===== src/rtl/wb_pkg.sv =====
// rtl/wb_pkg.sv - shared load codes, queue entry type and sizing helpers for the writeback unit
package wb_pkg;

    localparam int XLEN_DEFAULT = 32;

    typedef enum logic [2:0] {
        F3_LB  = 3'b000,
        F3_LH  = 3'b001,
        F3_LW  = 3'b010,
        F3_LBU = 3'b100,
        F3_LHU = 3'b101
    } load_f3_e;

    typedef struct packed {
        logic [4:0] rd;
        logic [2:0] funct3;
        logic [1:0] offset;
    } lq_entry_t;

    function automatic int lq_idx_w(input int depth);
        return $clog2(depth);
    endfunction

endpackage


===== src/rtl/writeback_unit_if.sv =====
// rtl/writeback_unit_if.sv - ALU, load request, memory return and register file write bundle
interface writeback_unit_if #(
    parameter int XLEN     = 32,
    parameter int LQ_DEPTH = 4
);
    logic                        alu_valid;
    logic [4:0]                  alu_rd;
    logic [XLEN-1:0]             alu_result;
    logic                        alu_stall;
    logic                        ld_req_valid;
    logic                        ld_req_ready;
    logic [4:0]                  ld_req_rd;
    logic [2:0]                  ld_req_funct3;
    logic [1:0]                  ld_req_offset;
    logic                        mem_rvalid;
    logic [XLEN-1:0]             mem_rdata;
    logic                        rf_we;
    logic [4:0]                  rf_dstreg_num;
    logic [XLEN-1:0]             rf_dstreg_value;
    logic [31:0]                 busy_mask;
    logic [$clog2(LQ_DEPTH):0]   lq_count;

    modport master (
        output alu_valid, alu_rd, alu_result,
        output ld_req_valid, ld_req_rd, ld_req_funct3, ld_req_offset,
        output mem_rvalid, mem_rdata,
        input  alu_stall, ld_req_ready,
        input  rf_we, rf_dstreg_num, rf_dstreg_value, busy_mask, lq_count
    );

    modport slave (
        input  alu_valid, alu_rd, alu_result,
        input  ld_req_valid, ld_req_rd, ld_req_funct3, ld_req_offset,
        input  mem_rvalid, mem_rdata,
        output alu_stall, ld_req_ready,
        output rf_we, rf_dstreg_num, rf_dstreg_value, busy_mask, lq_count
    );
endinterface


===== src/rtl/load_align.sv =====
// rtl/load_align.sv - selects and extends the byte/half/word lane of a returned load word
module load_align
    import wb_pkg::*;
#(
    parameter int XLEN = XLEN_DEFAULT
) (
    input  logic [2:0]      funct3,
    input  logic [1:0]      offset,
    input  logic [XLEN-1:0] rdata,
    output logic [XLEN-1:0] value
);

    logic [7:0]  byte_v;
    logic [15:0] half_v;

    always_comb begin
        byte_v = rdata[{offset, 3'b000} +: 8];
        half_v = offset[1] ? rdata[31:16] : rdata[15:0];
        value  = rdata;
        case (funct3)
            F3_LB:   value = {{(XLEN-8){byte_v[7]}}, byte_v};
            F3_LBU:  value = {{(XLEN-8){1'b0}}, byte_v};
            F3_LH:   value = {{(XLEN-16){half_v[15]}}, half_v};
            F3_LHU:  value = {{(XLEN-16){1'b0}}, half_v};
            default: value = rdata;
        endcase
    end

endmodule


===== src/rtl/writeback_unit.sv =====
// rtl/writeback_unit.sv - register file writeback arbiter with in-order load queue
// Optional protocol error flag enabled by defining WB_PROTOCOL_CHK_EN.
module writeback_unit
    import wb_pkg::*;
#(
    parameter int LQ_DEPTH = 4,
    parameter int XLEN     = XLEN_DEFAULT
) (
    input  logic              clk,
    input  logic              rst_n,
    writeback_unit_if.slave   bus
`ifdef WB_PROTOCOL_CHK_EN
    ,
    output logic              err
`endif
);

    localparam int IDXW = lq_idx_w(LQ_DEPTH);
    localparam logic [IDXW:0] FULL_CNT = (IDXW+1)'(LQ_DEPTH);

    typedef logic [IDXW-1:0] idx_t;

    lq_entry_t       lq_mem [LQ_DEPTH];
    idx_t            head;
    idx_t            tail;
    logic [IDXW:0]   count;
    logic            push;
    logic            pop;
    lq_entry_t       head_entry;
    logic [XLEN-1:0] head_value;
    logic [31:0]     busy;
    idx_t            rel;

    assign bus.ld_req_ready = (count < FULL_CNT);
    assign push             = bus.ld_req_valid && bus.ld_req_ready;
    assign pop              = bus.mem_rvalid && (count != '0);
    assign bus.alu_stall    = pop && bus.alu_valid;
    assign bus.lq_count     = count;
    assign bus.busy_mask    = busy;
    assign head_entry       = lq_mem[head];

    load_align #(.XLEN(XLEN)) u_load_align (
        .funct3 (head_entry.funct3),
        .offset (head_entry.offset),
        .rdata  (bus.mem_rdata),
        .value  (head_value)
    );

    always_ff @(posedge clk) begin
        if (push) begin
            lq_mem[tail] <= '{rd: bus.ld_req_rd, funct3: bus.ld_req_funct3,
                              offset: bus.ld_req_offset};
        end
    end

    always_ff @(posedge clk) begin
        if (!rst_n) begin
            head  <= '0;
            tail  <= '0;
            count <= '0;
        end else begin
            if (push) tail <= tail + idx_t'(1);
            if (pop)  head <= head + idx_t'(1);
            case ({push, pop})
                2'b10:   count <= count + 1'b1;
                2'b01:   count <= count - 1'b1;
                default: count <= count;
            endcase
        end
    end

    // An entry is live when its distance from head is below the occupancy.
    always_comb begin
        busy = '0;
        rel  = '0;
        for (int i = 0; i < LQ_DEPTH; i++) begin
            rel = idx_t'(i) - head;
            if ({1'b0, rel} < count) busy[lq_mem[i].rd] = 1'b1;
        end
        busy[0] = 1'b0;
    end

    always_ff @(posedge clk) begin
        if (!rst_n) begin
            bus.rf_we           <= 1'b0;
            bus.rf_dstreg_num   <= '0;
            bus.rf_dstreg_value <= '0;
        end else if (pop) begin
            bus.rf_we           <= (head_entry.rd != 5'd0);
            bus.rf_dstreg_num   <= head_entry.rd;
            bus.rf_dstreg_value <= head_value;
        end else if (bus.alu_valid) begin
            bus.rf_we           <= (bus.alu_rd != 5'd0);
            bus.rf_dstreg_num   <= bus.alu_rd;
            bus.rf_dstreg_value <= bus.alu_result;
        end else begin
            bus.rf_we           <= 1'b0;
        end
    end

`ifdef WB_PROTOCOL_CHK_EN
    always_ff @(posedge clk) begin
        if (!rst_n) begin
            err <= 1'b0;
        end else if ((bus.mem_rvalid && count == '0) ||
                     (bus.ld_req_valid && !bus.ld_req_ready)) begin
            err <= 1'b1;
        end
    end
`endif

endmodule


===== src/flat_wrapper.sv =====
// flat-port wrapper written by rule: the top's interface ports become plain ports
module writeback_unit_flat import wb_pkg::*;
#(
    parameter int LQ_DEPTH = 4,
    parameter int XLEN     = XLEN_DEFAULT
)
  (clk, rst_n, bus_alu_valid, bus_alu_rd, bus_alu_result, bus_ld_req_valid, bus_ld_req_rd, bus_ld_req_funct3, bus_ld_req_offset, bus_mem_rvalid, bus_mem_rdata, bus_alu_stall, bus_ld_req_ready, bus_rf_we, bus_rf_dstreg_num, bus_rf_dstreg_value, bus_busy_mask, bus_lq_count);
  writeback_unit_if #(.XLEN(XLEN), .LQ_DEPTH(LQ_DEPTH)) bus_i ();
  input  logic clk;
  input  logic rst_n;
  input wire logic [$bits(bus_i.alu_valid)-1:0] bus_alu_valid;
  input wire logic [$bits(bus_i.alu_rd)-1:0] bus_alu_rd;
  input wire logic [$bits(bus_i.alu_result)-1:0] bus_alu_result;
  input wire logic [$bits(bus_i.ld_req_valid)-1:0] bus_ld_req_valid;
  input wire logic [$bits(bus_i.ld_req_rd)-1:0] bus_ld_req_rd;
  input wire logic [$bits(bus_i.ld_req_funct3)-1:0] bus_ld_req_funct3;
  input wire logic [$bits(bus_i.ld_req_offset)-1:0] bus_ld_req_offset;
  input wire logic [$bits(bus_i.mem_rvalid)-1:0] bus_mem_rvalid;
  input wire logic [$bits(bus_i.mem_rdata)-1:0] bus_mem_rdata;
  output wire logic [$bits(bus_i.alu_stall)-1:0] bus_alu_stall;
  output wire logic [$bits(bus_i.ld_req_ready)-1:0] bus_ld_req_ready;
  output wire logic [$bits(bus_i.rf_we)-1:0] bus_rf_we;
  output wire logic [$bits(bus_i.rf_dstreg_num)-1:0] bus_rf_dstreg_num;
  output wire logic [$bits(bus_i.rf_dstreg_value)-1:0] bus_rf_dstreg_value;
  output wire logic [$bits(bus_i.busy_mask)-1:0] bus_busy_mask;
  output wire logic [$bits(bus_i.lq_count)-1:0] bus_lq_count;
  assign bus_i.alu_valid = bus_alu_valid;
  assign bus_i.alu_rd = bus_alu_rd;
  assign bus_i.alu_result = bus_alu_result;
  assign bus_i.ld_req_valid = bus_ld_req_valid;
  assign bus_i.ld_req_rd = bus_ld_req_rd;
  assign bus_i.ld_req_funct3 = bus_ld_req_funct3;
  assign bus_i.ld_req_offset = bus_ld_req_offset;
  assign bus_i.mem_rvalid = bus_mem_rvalid;
  assign bus_i.mem_rdata = bus_mem_rdata;
  assign bus_alu_stall = bus_i.alu_stall;
  assign bus_ld_req_ready = bus_i.ld_req_ready;
  assign bus_rf_we = bus_i.rf_we;
  assign bus_rf_dstreg_num = bus_i.rf_dstreg_num;
  assign bus_rf_dstreg_value = bus_i.rf_dstreg_value;
  assign bus_busy_mask = bus_i.busy_mask;
  assign bus_lq_count = bus_i.lq_count;
  writeback_unit #(.LQ_DEPTH(LQ_DEPTH), .XLEN(XLEN)) u_core (.clk(clk), .rst_n(rst_n), .bus(bus_i));
endmodule

===== config.mk =====
export PLATFORM = ihp-sg13g2
export DESIGN_NAME = writeback_unit_flat
export DESIGN_NICKNAME = d
export VERILOG_FILES = /design/src/rtl/wb_pkg.sv /design/src/rtl/writeback_unit_if.sv /design/src/rtl/load_align.sv /design/src/rtl/writeback_unit.sv /design/src/flat_wrapper.sv
export SDC_FILE = /design/constraint.sdc
export NUM_CORES = 1
export LEC_CHECK = 0
export ABC_AREA = 1
export BUFFER_PORTS_ARGS = -buffer_cell sg13g2_buf_2
export CORE_MARGIN = 18
export CORE_UTILIZATION = 46
export DETAILED_ROUTE_END_ITERATION = 16
export PLACE_DENSITY = 0.79
export SETUP_SLACK_MARGIN = 0.4
export SKIP_CTS_REPAIR_TIMING = 1
export SLEW_MARGIN = 10
export SYNTH_ARGS = -nofsm -noshare
export SYNTH_HDL_FRONTEND = slang
export SYNTH_HIERARCHICAL = 1
export SYNTH_SLANG_ARGS = --single-unit
export TNS_END_PERCENT = 10

===== constraint.sdc =====
create_clock -name clk -period 2.9 [get_ports clk]
set_clock_uncertainty 0.1 [all_clocks]
set_input_delay 0.725 -clock clk [delete_from_list [all_inputs] [get_ports clk]]
set_output_delay 0.725 -clock clk [all_outputs]
set_load 0.02 [all_outputs]

-- Yosys cells after proc, flatten, opt, wreduce, memory -nomap -nowiden
Memories as Yosys holds them, arrays and structs flattened. A register that Yosys moved wholly into a read port is not among the register bits.
Index checks and enable logic that the tools add are counted.
- bits in registers: 45
- input port bits: 84
- output and inout bits: 75
- memories: 1
- memory bits (writable): 40
- add/sub/neg operators: 8
- eq/ne operators: 5
- $lt $le $gt $ge: 13
- shifts and indexed selects: 1
- bitwise logic cells: 3
- reduce and logical (&&, ||, !) cells: 13
- mux-type cells: 25
- memories (memory ; depth ; width ; rd ports ; clocked after Yosys merged registers in ; write ports ; RTL line ; text):
    u_core.lq_mem ; 4 ; 10 ; 5 ; 1 ; 1 ; writeback_unit.sv:23 ; lq_entry_t lq_mem [LQ_DEPTH];
- operators with widths (operator ; count):
    $mux 32 ; 6
    $pmux 32 s4 ; 1
    $or 32x32->32 ; 3
    $shiftx 32x6->8 ; 1
    $lt 5x6->1 const B ; 4
    $demux 1 s5 ; 4
    $ge 5x1->1 const B ; 4
    $mux 16 ; 1
    $lt 2x3->1 ; 4
    $mux 5 ; 2
    $reduce_bool 5->1 ; 2
    $mux 1 ; 8
    $logic_and 1x1->1 ; 7
    $eq 3x3->1 const B ; 2
    $pmux 3 s2 ; 1
    $add 2x1->2 const B ; 2
    $mux 2 ; 2
    $reduce_bool 2->1 ; 2
    $sub 1x2->2 const A ; 2
    $sub 2x2->2 const A ; 2
    $add 3x1->3 const B ; 1
    $eq 3x1->1 const B ; 1
    $logic_not 3->1 ; 1
    $lt 3x3->1 const B ; 1
    other kinds (4) ; 4

-- Longest topological paths before layout
Gate-level depths: netlist of run 1.
An unclocked memory read counts as a cell.
- depth in word-level cells: 12
- gate-level depth with buffers: 14
- depth with buffers taken out: 11

-- Hierarchy
Netlist of run 1, hierarchy kept.
- modules (own cells, without submodules) (module ; instances ; area each (um2) ; cells an instance):
    writeback_unit ; 1 ; 10469.4 ; 761
    load_align ; 1 ; 1204.8 ; 132

-- Least setup slack after synthesis of run 1
No wires, ideal clock.
- kind: reg-to-output
- start point: register u_core.count[2] (netlist: u_core/bus.lq_count[2])
- end point: output bus_busy_mask[17]
- path slack: 1.076 ns
- arrival: 0.999 ns
- data required time: 2.075 ns
- stages on the path, launching flop included: 10
- path through: dfrbpq_1 -> buf_8 -> inv_2 -> nand2_1 -> nor2_1 -> buf_8 -> nor2_2 -> nand2_1 -> nor2b_1 -> nand3_1
- longest elaborated chain between the ends: 8
- elaborated cells between the ends (all ways): 11
- ends and longest elaborated chain (item ; RTL line ; text):
    from (decl) ; writeback_unit.sv:26 ; logic [IDXW:0] count;
    from (signal assigned) ; writeback_unit.sv:65 ; 2'b10: count <= count + 1'b1;
    from (signal assigned) ; writeback_unit.sv:66 ; 2'b01: count <= count - 1'b1;
    from (signal assigned) ; writeback_unit.sv:67 ; default: count <= count;
    $lt 2x3->1 ; writeback_unit.sv:78 ; if ({1'b0, rel} < count) busy[lq_mem[i].rd] = 1'b1;
    $mux 32 ; writeback_unit.sv:78 ;
    $or 32x32->32 (no line) ; - ;
    $mux 32 ; writeback_unit.sv:78 ;
    $or 32x32->32 (no line) ; - ;
    $mux 32 ; writeback_unit.sv:78 ;
    $or 32x32->32 (no line) ; - ;
    $mux 32 * ; writeback_unit.sv:78 ;
    to (decl) ; flat_wrapper.sv:25 ; output wire logic [$bits(bus_i.busy_mask)-1:0] bus_busy_mask;
Every way passes the cells marked *; elsewhere a longest branch is shown, timed or not.

-- Final worst setup path of run 1
- start point: register u_core.count[0] (netlist: u_core/bus.lq_count[0])
- end point: output bus_busy_mask[10]
Same word-level chain as after synthesis.

==> impl_metrics.ini, run 1 <==
[run_status]
status = complete, but fails checks
violations = max-fanout violations

[die]
start_util = 0.474
dieArea_mm2 = 0.0381
row_count = 41
core_area_mm2 = 0.0246
boundaryPins = 159
die_h_um = 195
nWellTaps = 0
die_x_um = 195

[setup_path]
required_ps = 2080
cp_slowest_cell = dfrbpq_1
setup.worst_path.end_class = output pin
worstPathArrival_ps = 1520
start_kind = flip-flop
path_cells = nor2b_1 > a21oi_1 > nand2_2 > buf_1 > buf_1 > nand4_1 > nand3_1 > buf_2
crit_top_cell = buf_1
path_class = flip-flop to output pin
worstPathMaxFanout = 8
slowest_delay_ps = 250

[synthesis]
syn-mean-instance-area_um2 = 13.1
ys.flop_type = dfrbpq_1
ys_seq_area_frac = 0.365
ys_ff_latch = 87
netlist_area_mm2 = 0.0117
synthCells = 893
synthDistinctLibCells = 34
ys_warn_count = 5

[cells_and_area]
drive_gt1_frac = 0.228
finalInstanceArea_mm2 = 0.0140
seqCellArea_mm2 = 0.00426
fillers = 1462
final_cell_mix = 170 x nand2_1, 160 x buf_2, 98 x nor2_1, 87 x dfrbpq_1, 87 x tiehi
multi_input_area_mm2 = 0.00607
area_growth_pct = 20.1
final_common_cell = nand2_1
antenna-diode-count = 0
nNetsFinal = 1233

[detailed_routing]
via_per_inst = 5.81
firstDrtPassIters = 4
wl_per_cell_um = 24.7
ant_nets = 0
drc = 0
vias = 6712
drt_wl_total_mm = 28.5
drt-initial-drc-count = 477

[power]
peakVddDrop_mv = 7.15
power_w = 0.00481
leakage_nw = 725
p_per_area_mw_per_mm2 = 343

[placement]
place_congestion = 0.537
dp_hpwl_mm = 23.3
dpl_worst_slack_ps = 793
placed_area_mm2 = 0.0132
port_buffers = 157

[cts]
clk_latency_ps = 290
cts_tree = done
numCtsBuffers = 17
clockBufferDepth = 2
cts_sinks = 87
clkTransAtPathRegs_ps = 30
ctsHtreeMaxLevel = 4
clockRootBuffer = buf_8

[sta]
setup_tns_ps = 0
hold_violations = 0
setup_viol = 0
finalCritPeriodShare = 0.810
setup_ws_ps = 552
slew_viol_final = 0
drv_fanout = 1
max_freq_mhz = 426
min_period_ps = 2350
rsz0062_at_grt = yes
slew_headroom = 0.807
tightestPinTransition_ps = 484

[global_routing]
gr-total-overflow = 0
grt_pass1_wl_mm = 43.9
grt_max_degree = 17
antenna_found_initial = 0
grtUsageTotal = 0.0981
grt_pass1_vias = 6707

[run]
maxCapViolations = 0

[worst_hold_path]
worstHoldPathType = flip-flop to flip-flop
routing by layer:
metal | track usage | up-vias | wire [um]
Metal1 | - | 3483 | -
Metal2 | 0.245 | 3027 | 14700
Metal3 | 0.155 | 200 | 12600
Metal4 | 0.00196 | 2 | 1180
Metal5 | 0 | - | 8
cells in the mapped netlist (2+ instances only):
cell | number | share of area
a22oi_1 | 41 | 0.038
nor3_1 | 12 | 0.0093
nor2_1 | 98 | 0.061
buf_8 | 10 | 0.020
buf_2 | 18 | 0.014
nand2_2 | 39 | 0.036
nand2b_1 | 20 | 0.016
nand4_1 | 32 | 0.030
and2_1 | 3 | 0.0023
nor2_2 | 7 | 0.0065
a21oi_1 | 37 | 0.029
nor2b_1 | 17 | 0.013
dfrbpq_1 | 87 | 0.37
buf_4 | 14 | 0.017
inv_2 | 3 | 0.0019
nand3_1 | 82 | 0.064
buf_16 | 4 | 0.016
xnor2_1 | 2 | 0.0025
inv_4 | 2 | 0.0019
a21oi_2 | 33 | 0.041
buf_1 | 22 | 0.014
nand2_1 | 170 | 0.11
o21ai_1 | 59 | 0.046
inv_1 | 57 | 0.027
nor4_1 | 15 | 0.014
flip-flops by register name, indices dropped and copies added (netlist names), named ones only:
signal,cells
u_core/bus.lq_count,3
u_core/bus.rf_dstreg_num,5
u_core/bus.rf_dstreg_value,32
u_core/bus.rf_we,1
u_core/head,2
u_core/lq_mem,40
u_core/tail,2
final timing paths:
kind | from | endpoint | slack (ps) | cells past startpoint
setup / recovery | u_core/bus.lq_count[0] | bus_busy_mask[10] | 550 | 8
hold / removal | u_core/lq_mem[2][0] | u_core/lq_mem[2][0] | 190 | 2
setup reg to reg | flip-flop | u_core/bus.rf_dstreg_value[29] | 780 | 11
hold reg to reg | u_core/lq_mem[2][0] | u_core/lq_mem[2][0] | 190 | 2
layout make-up:
class / count / area share
inverter: 63 / 0.0265
timing repair buffer: 220 / 0.135
multi-input combinational: 672 / 0.433
clock inverter: 9 / 0.00349
sequential: 87 / 0.304
clock buffer: 17 / 0.0534
tie: 88 / 0.0455
per-stage QoR:
step	std cells	utilization	hold slack [ps]
CTS	1156	0.570	191
finish	1156	0.570	187
floorplan	979	-	168
global route	1156	0.570	204
global placement	1130	0.537	178
detailed placement	1130	0.537	182
worst max-delay path, delay by kind of cell, from the launching register on:
kind	cells	cell delay [ps]
DFF	1	250
and+or+nand+nor	4	440
buffers and inverters	3	450
AOI/OAI and AO/OA	1	100
kinds of logic after synthesis:
kind of cell / after synthesis / share of synthesized area
AO/OA/AOI/OAI: 170 / 0.154
XOR/XNOR: 2 / 0.00249
buffers and inverters: 132 / 0.114
flip-flops: 87 / 0.365
multiplexers: 1 / 0.00155
other: 2 / 0.00124
AND/OR/NAND/NOR: 499 / 0.362
where the power goes:
group          internal [W]  total [W]  switching, W
sequential          0.00197    0.00212      0.000155
combinational      0.000481    0.00146      0.000983
clock              0.000834    0.00122      0.000388
No activity file was read; power rests on OpenSTA's default activity.
==> run 2, diff against run 1 <==
==> constraint.sdc (replaced) <==
create_clock -name clk -period 2.3 [get_ports clk]
set_clock_uncertainty 0.1 [all_clocks]
set_input_delay 0.575 -clock clk [delete_from_list [all_inputs] [get_ports clk]]
set_output_delay 0.575 -clock clk [all_outputs]
set_load 0.02 [all_outputs]
==> run 2 against run 1 <==
The run still ends with max-fanout violations unresolved; design area grew 4.3%; largest cell class unchanged; critical path depth unchanged; largest power group unchanged; critical endpoint is now bus_busy_mask[26]; combinational power rose by 40%; highest routed layer unchanged.
==> impl_metrics.ini, run 2 (synthesis gave the netlist of run 1 again) <==
[cells_and_area]
final_common_cell = buf_2
instances_no_fill = 1186
final_cell_mix = 167 x buf_2, 165 x nand2_1, 88 x nor2_1, 87 x tiehi, 82 x nand3_1
area_growth_pct = 25.3
top_regs = u_core/lq_mem (40), u_core/bus.rf_dstreg_value (32), u_core/bus.rf_dstreg_num (5)
drive_gt1_frac = 0.277
multi_input_area_mm2 = 0.00623
antenna-diode-count = 0
regMostFlops = u_core/lq_mem
largest_reg_flops = 40
fillers = 1365
finish.utilization = 0.594
nNetsFinal = 1263
seqCellArea_mm2 = 0.00427

[power]
switching_share = 0.321
peakVddDrop_mv = 5.20
power_switching_w = 0.00202
seq_power_share = 0.430
p_per_area_mw_per_mm2 = 429
p_comb_frac = 0.325
power.internal_w = 0.00426
clkPwrFrac = 0.246
leakage_nw = 709

[placement]
dp.cells = 1133
port_buffers = 157
place_congestion = 0.539
dp_hpwl_mm = 23.7

[setup_path]
r2r_slack_ps = 370
crit_family = simple AND/OR/NAND/NOR gates
critPathLaunch = u_core/head[0]
crit_end = bus_busy_mask[26]
setup.worst_path.end_class = output pin
worstPathMaxFanout = 7
start_kind = flip-flop
rr_worst_depth = 11
r2r-end = u_core/bus.rf_dstreg_value[28]
cp_slowest_cell = dfrbpq_2
slowest_delay_ps = 210
path_cells = buf_1 > nor2b_2 > a21oi_2 > nand2_2 > and2_2 > nand2_1 > nand3_1 > buf_2
path_class = flip-flop to output pin
worst-path-stages = 8
crit_buf_inv = 2
worstPathArrival_ps = 1330
required_ps = 1620

[global_routing]
antenna_found_initial = 0
grt_pass1_wl_mm = 44.7
grtUsageTotal = 0.100
grt_max_degree = 17
grt_pass1_vias = 6724
gr-total-overflow = 0

[detailed_routing]
via_per_inst = 5.98
wl_per_cell_um = 25.3
firstDrtPassIters = 5
drt-initial-drc-count = 556
drt_wl_total_mm = 30.1
drc = 0
ant_nets = 0
vias = 7095

[cts]
clk_latency_ps = 300
clockRootBuffer = buf_8
cts_tree = done
ctsHtreeMaxLevel = 4
cts_sinks = 87
clockBufferDepth = 2
clkTransAtPathRegs_ps = 30
numCtsBuffers = 17

[die]
row_count = 41
core_area_mm2 = 0.0246
nWellTaps = 0
die_x_um = 195
boundaryPins = 159
die_h_um = 195
dieArea_mm2 = 0.0381
start_util = 0.474

[run]
maxCapViolations = 0

[sta]
setup_tns_ps = 0
setup_viol = 0
max_freq_mhz = 498
tightestPinTransition_ps = 416
slew_headroom = 0.834
hold_violations = 0
drv_fanout = 1
rsz0062_at_grt = yes
finalCritPeriodShare = 0.874
min_period_ps = 2010
slew_viol_final = 0

[worst_hold_path]
worstHoldPathType = flip-flop to flip-flop

[run_status]
violations = max-fanout violations
status = complete, but fails checks
-- run 2: changes by cell type in the layout (fill, tap and decap cells not counted), sizes merged --
cell | before | now
buf | 237 | 267
-- run 2: how the worst min path moves through the flow --
stage,start,endpoint,slack (ps),cells past startpoint
after floorplan,u_core/lq_mem[0][0],u_core/lq_mem[0][0],170,2
after global placement,u_core/lq_mem[1][2],u_core/lq_mem[1][2],180,2
after detailed placement,u_core/lq_mem[1][4],u_core/lq_mem[1][4],190,2
after CTS,u_core/lq_mem[1][4],u_core/lq_mem[1][4],200,2
after global routing,u_core/lq_mem[2][4],u_core/lq_mem[2][4],210,2
final,u_core/lq_mem[1][4],u_core/lq_mem[1][4],190,2
-- run 2: layout make-up --
class                      count  area share
multi-input combinational    672       0.426
sequential                    87       0.292
timing repair buffer         250       0.158
clock buffer                  17      0.0512
tie                           88      0.0437
inverter                      63      0.0259
clock inverter                 9     0.00335
-- run 2: routing by layer --
metal / routed length (um) / track usage / vias up
Metal1: - / - / 3549
Metal4: 1520 / 0.00370 / 8
Metal2: 15500 / 0.249 / 3234
Metal5: 74 / 0 / -
Metal3: 12900 / 0.158 / 304
-- run 2: per-stage QoR --
stage / hold WS, ps / setup WS [ps] / instance area (um^2) / total power [W]
after CTS: 196 / 63.4 / 14100 / 0.00608
after global placement: 179 / 437 / 13300 / 0.00448
after global routing: 213 / 203 / 14600 / 0.00657
after floorplan: 168 / 573 / 12300 / 0.00407
final: 192 / 291 / 14600 / 0.00628
after detailed placement: 186 / 399 / 13300 / 0.00452
-- run 2: power by group through the flow --
stage               Clock, W  Combinational [W]  Sequential (W)
floorplan                  0            0.00141         0.00266
global placement           0            0.00179         0.00269
detailed placement         0            0.00182         0.00270
CTS                  0.00156            0.00184         0.00269
global route         0.00161            0.00222         0.00273
finish               0.00154            0.00204         0.00270
-- run 2: tightest hold or removal path, delay by kind of cell (launching register included) --
kind / cells / cell delay, ps
and+or+nand+nor: 1 / 40
DFF: 1 / 180
AOI/OAI and AO/OA: 1 / 40
==> run 3, diff against run 2 <==
==> constraint.sdc (replaced) <==
create_clock -name clk -period 2.55 [get_ports clk]
set_clock_uncertainty 0.1 [all_clocks]
set_input_delay 0.6375 -clock clk [delete_from_list [all_inputs] [get_ports clk]]
set_output_delay 0.6375 -clock clk [all_outputs]
set_load 0.02 [all_outputs]
==> run 3 against run 2 <==
The run still ends with max-fanout violations unresolved; sequential power shrank 10%; die area stayed put; cell count decreased by 1.3%; worst hold slack worse by 2.8 ps; critical path depth decreased by 1; register-to-register slack better by 140 ps; sequential share of layout area increased by 0.80 points; utilization decreased by 1.6 points; critical path type unchanged.
==> impl_metrics.ini, run 3 (synthesis gave the netlist of run 1 again) <==
[run_status]
status = complete, but fails checks
violations = max-fanout violations

[global_routing]
grt_pass1_wl_mm = 44.4
grtUsageTotal = 0.0997
grt_use_metal2 = 0.252
grt_max_degree = 17
gr-max-usage-layer = Metal2
grtUsagemetal4 = 0.000809
use_metal3 = 0.157
antenna_found_initial = 0
gr-total-overflow = 0
grt_pass1_vias = 6711

[sta]
min_period_ps = 2100
drv_fanout = 1
slew_viol_final = 0
slew_headroom = 0.827
setup_viol = 0
tightestPinTransition_ps = 434
finalCritPeriodShare = 0.824
max_freq_mhz = 476
hold_violations = 0
setup_tns_ps = 0
rsz0062_at_grt = yes

[cells_and_area]
drive_gt1_frac = 0.245
area_growth_pct = 22.0
antenna-diode-count = 0
final_cell_mix = 169 x nand2_1, 165 x buf_2, 95 x nor2_1, 87 x tiehi, 82 x nand3_1
final_common_cell = nand2_1
top_regs = u_core/lq_mem (40), u_core/bus.rf_dstreg_value (32), u_core/bus.rf_dstreg_num (5)
seqCellArea_mm2 = 0.00427
nNetsFinal = 1248
largest_reg_flops = 40
regMostFlops = u_core/lq_mem
multi_input_area_mm2 = 0.00609
fillers = 1421

[die]
die_x_um = 195
row_count = 41
die_h_um = 195
dieArea_mm2 = 0.0381
boundaryPins = 159
start_util = 0.474
nWellTaps = 0
core_area_mm2 = 0.0246

[setup_path]
worstPathMaxFanout = 7
start_kind = flip-flop
worstPathArrival_ps = 1360
r2r-end = u_core/bus.rf_dstreg_value[4]
required_ps = 1810
critPathLaunch = u_core/bus.lq_count[1]
rr_worst_depth = 13
r2r_slack_ps = 510
path_class = flip-flop to output pin
setup.worst_path.end_class = output pin

[detailed_routing]
ant_nets = 0
wl_per_cell_um = 24.9
drc = 0
firstDrtPassIters = 4
vias = 6961
drt-initial-drc-count = 563
via_per_inst = 5.94
drt_wl_total_mm = 29.2

[cts]
cts_tree = done
clk_latency_ps = 290
clkTransAtPathRegs_ps = 30
clockRootBuffer = buf_8
cts_sinks = 87
clockBufferDepth = 2
numCtsBuffers = 17
ctsHtreeMaxLevel = 4

[worst_hold_path]
min_from = u_core/lq_mem[1][1]
hold_depth = 2
worstHoldPathType = flip-flop to flip-flop
min_to = u_core/lq_mem[1][1]

[power]
peakVddDrop_mv = 10.7
leakage_nw = 721
power_w = 0.00553
p_per_area_mw_per_mm2 = 389

[placement]
port_buffers = 157
place_congestion = 0.541
dp_hpwl_mm = 23.7

[run]
maxCapViolations = 0
-- run 3: changes by cell type in the layout (fill, tap and decap cells not counted), moves of 4 or more --
cell     change
buf_4        -6
nor2_2       -7
inv_2        -4
inv_1        +4
nand2_1      +4
nor2_1       +7
nor3_2       -7
nand2_2      -4
nor3_1       +7
-- run 3: critical path, cell delays in order, from the launching register on --
cell,delay (ps)
dfrbpq_2,210
nand2b_1,130
a21oi_2,110
nand2_2,130
and2_1,180
nand2_1,60
nand3_1,120
buf_2,130
-- run 3: final cells by class --
class / instances / share of cell area
multi-input cells: 672 / 0.428
inverters: 63 / 0.0261
clock inverters: 9 / 0.00344
repair buffers: 235 / 0.145
clock buffers: 17 / 0.0526
tie cells: 88 / 0.0449
flip-flops and latches: 87 / 0.300
-- run 3: power by group --
group / switching, W / total [W] / internal, W
Combinational: 0.00114 / 0.00173 / 0.000581
Sequential: 0.000187 / 0.00243 / 0.00224
Clock: 0.000428 / 0.00138 / 0.000948
-- run 3: worst max path at each step --
stage	end	depth (start not counted)
4_1_cts	bus_busy_mask[12]	8
3_3_place_gp	bus_busy_mask[5]	8
5_1_grt	bus_busy_mask[18]	7
6_report	bus_busy_mask[2]	7
2_1_floorplan	bus_busy_mask[17]	9
3_5_place_dp	u_core/bus.rf_dstreg_value[9]	12
-- run 3: per-layer routing --
layer	vias to the layer above	routed length, um
Metal5	-	41
Metal4	4	1540
Metal3	291	12700
Metal2	3146	15000
Metal1	3520	-
-- run 3: stage by stage --
| step | util | instances | instance area (um^2) | hold WS [ps] | setup WS (ps) |
|---|---|---|---|---|---|
| detailed placement | 0.538 | 1132 | 13200 | 182 | 566 |
| CTS | 0.570 | 1158 | 14000 | 191 | 271 |
| floorplan | - | 979 | 12300 | 168 | 814 |
| finish | 0.578 | 1171 | 14200 | 189 | 448 |
| global placement | 0.538 | 1132 | 13200 | 179 | 654 |
| global route | 0.578 | 1171 | 14200 | 205 | 337 |
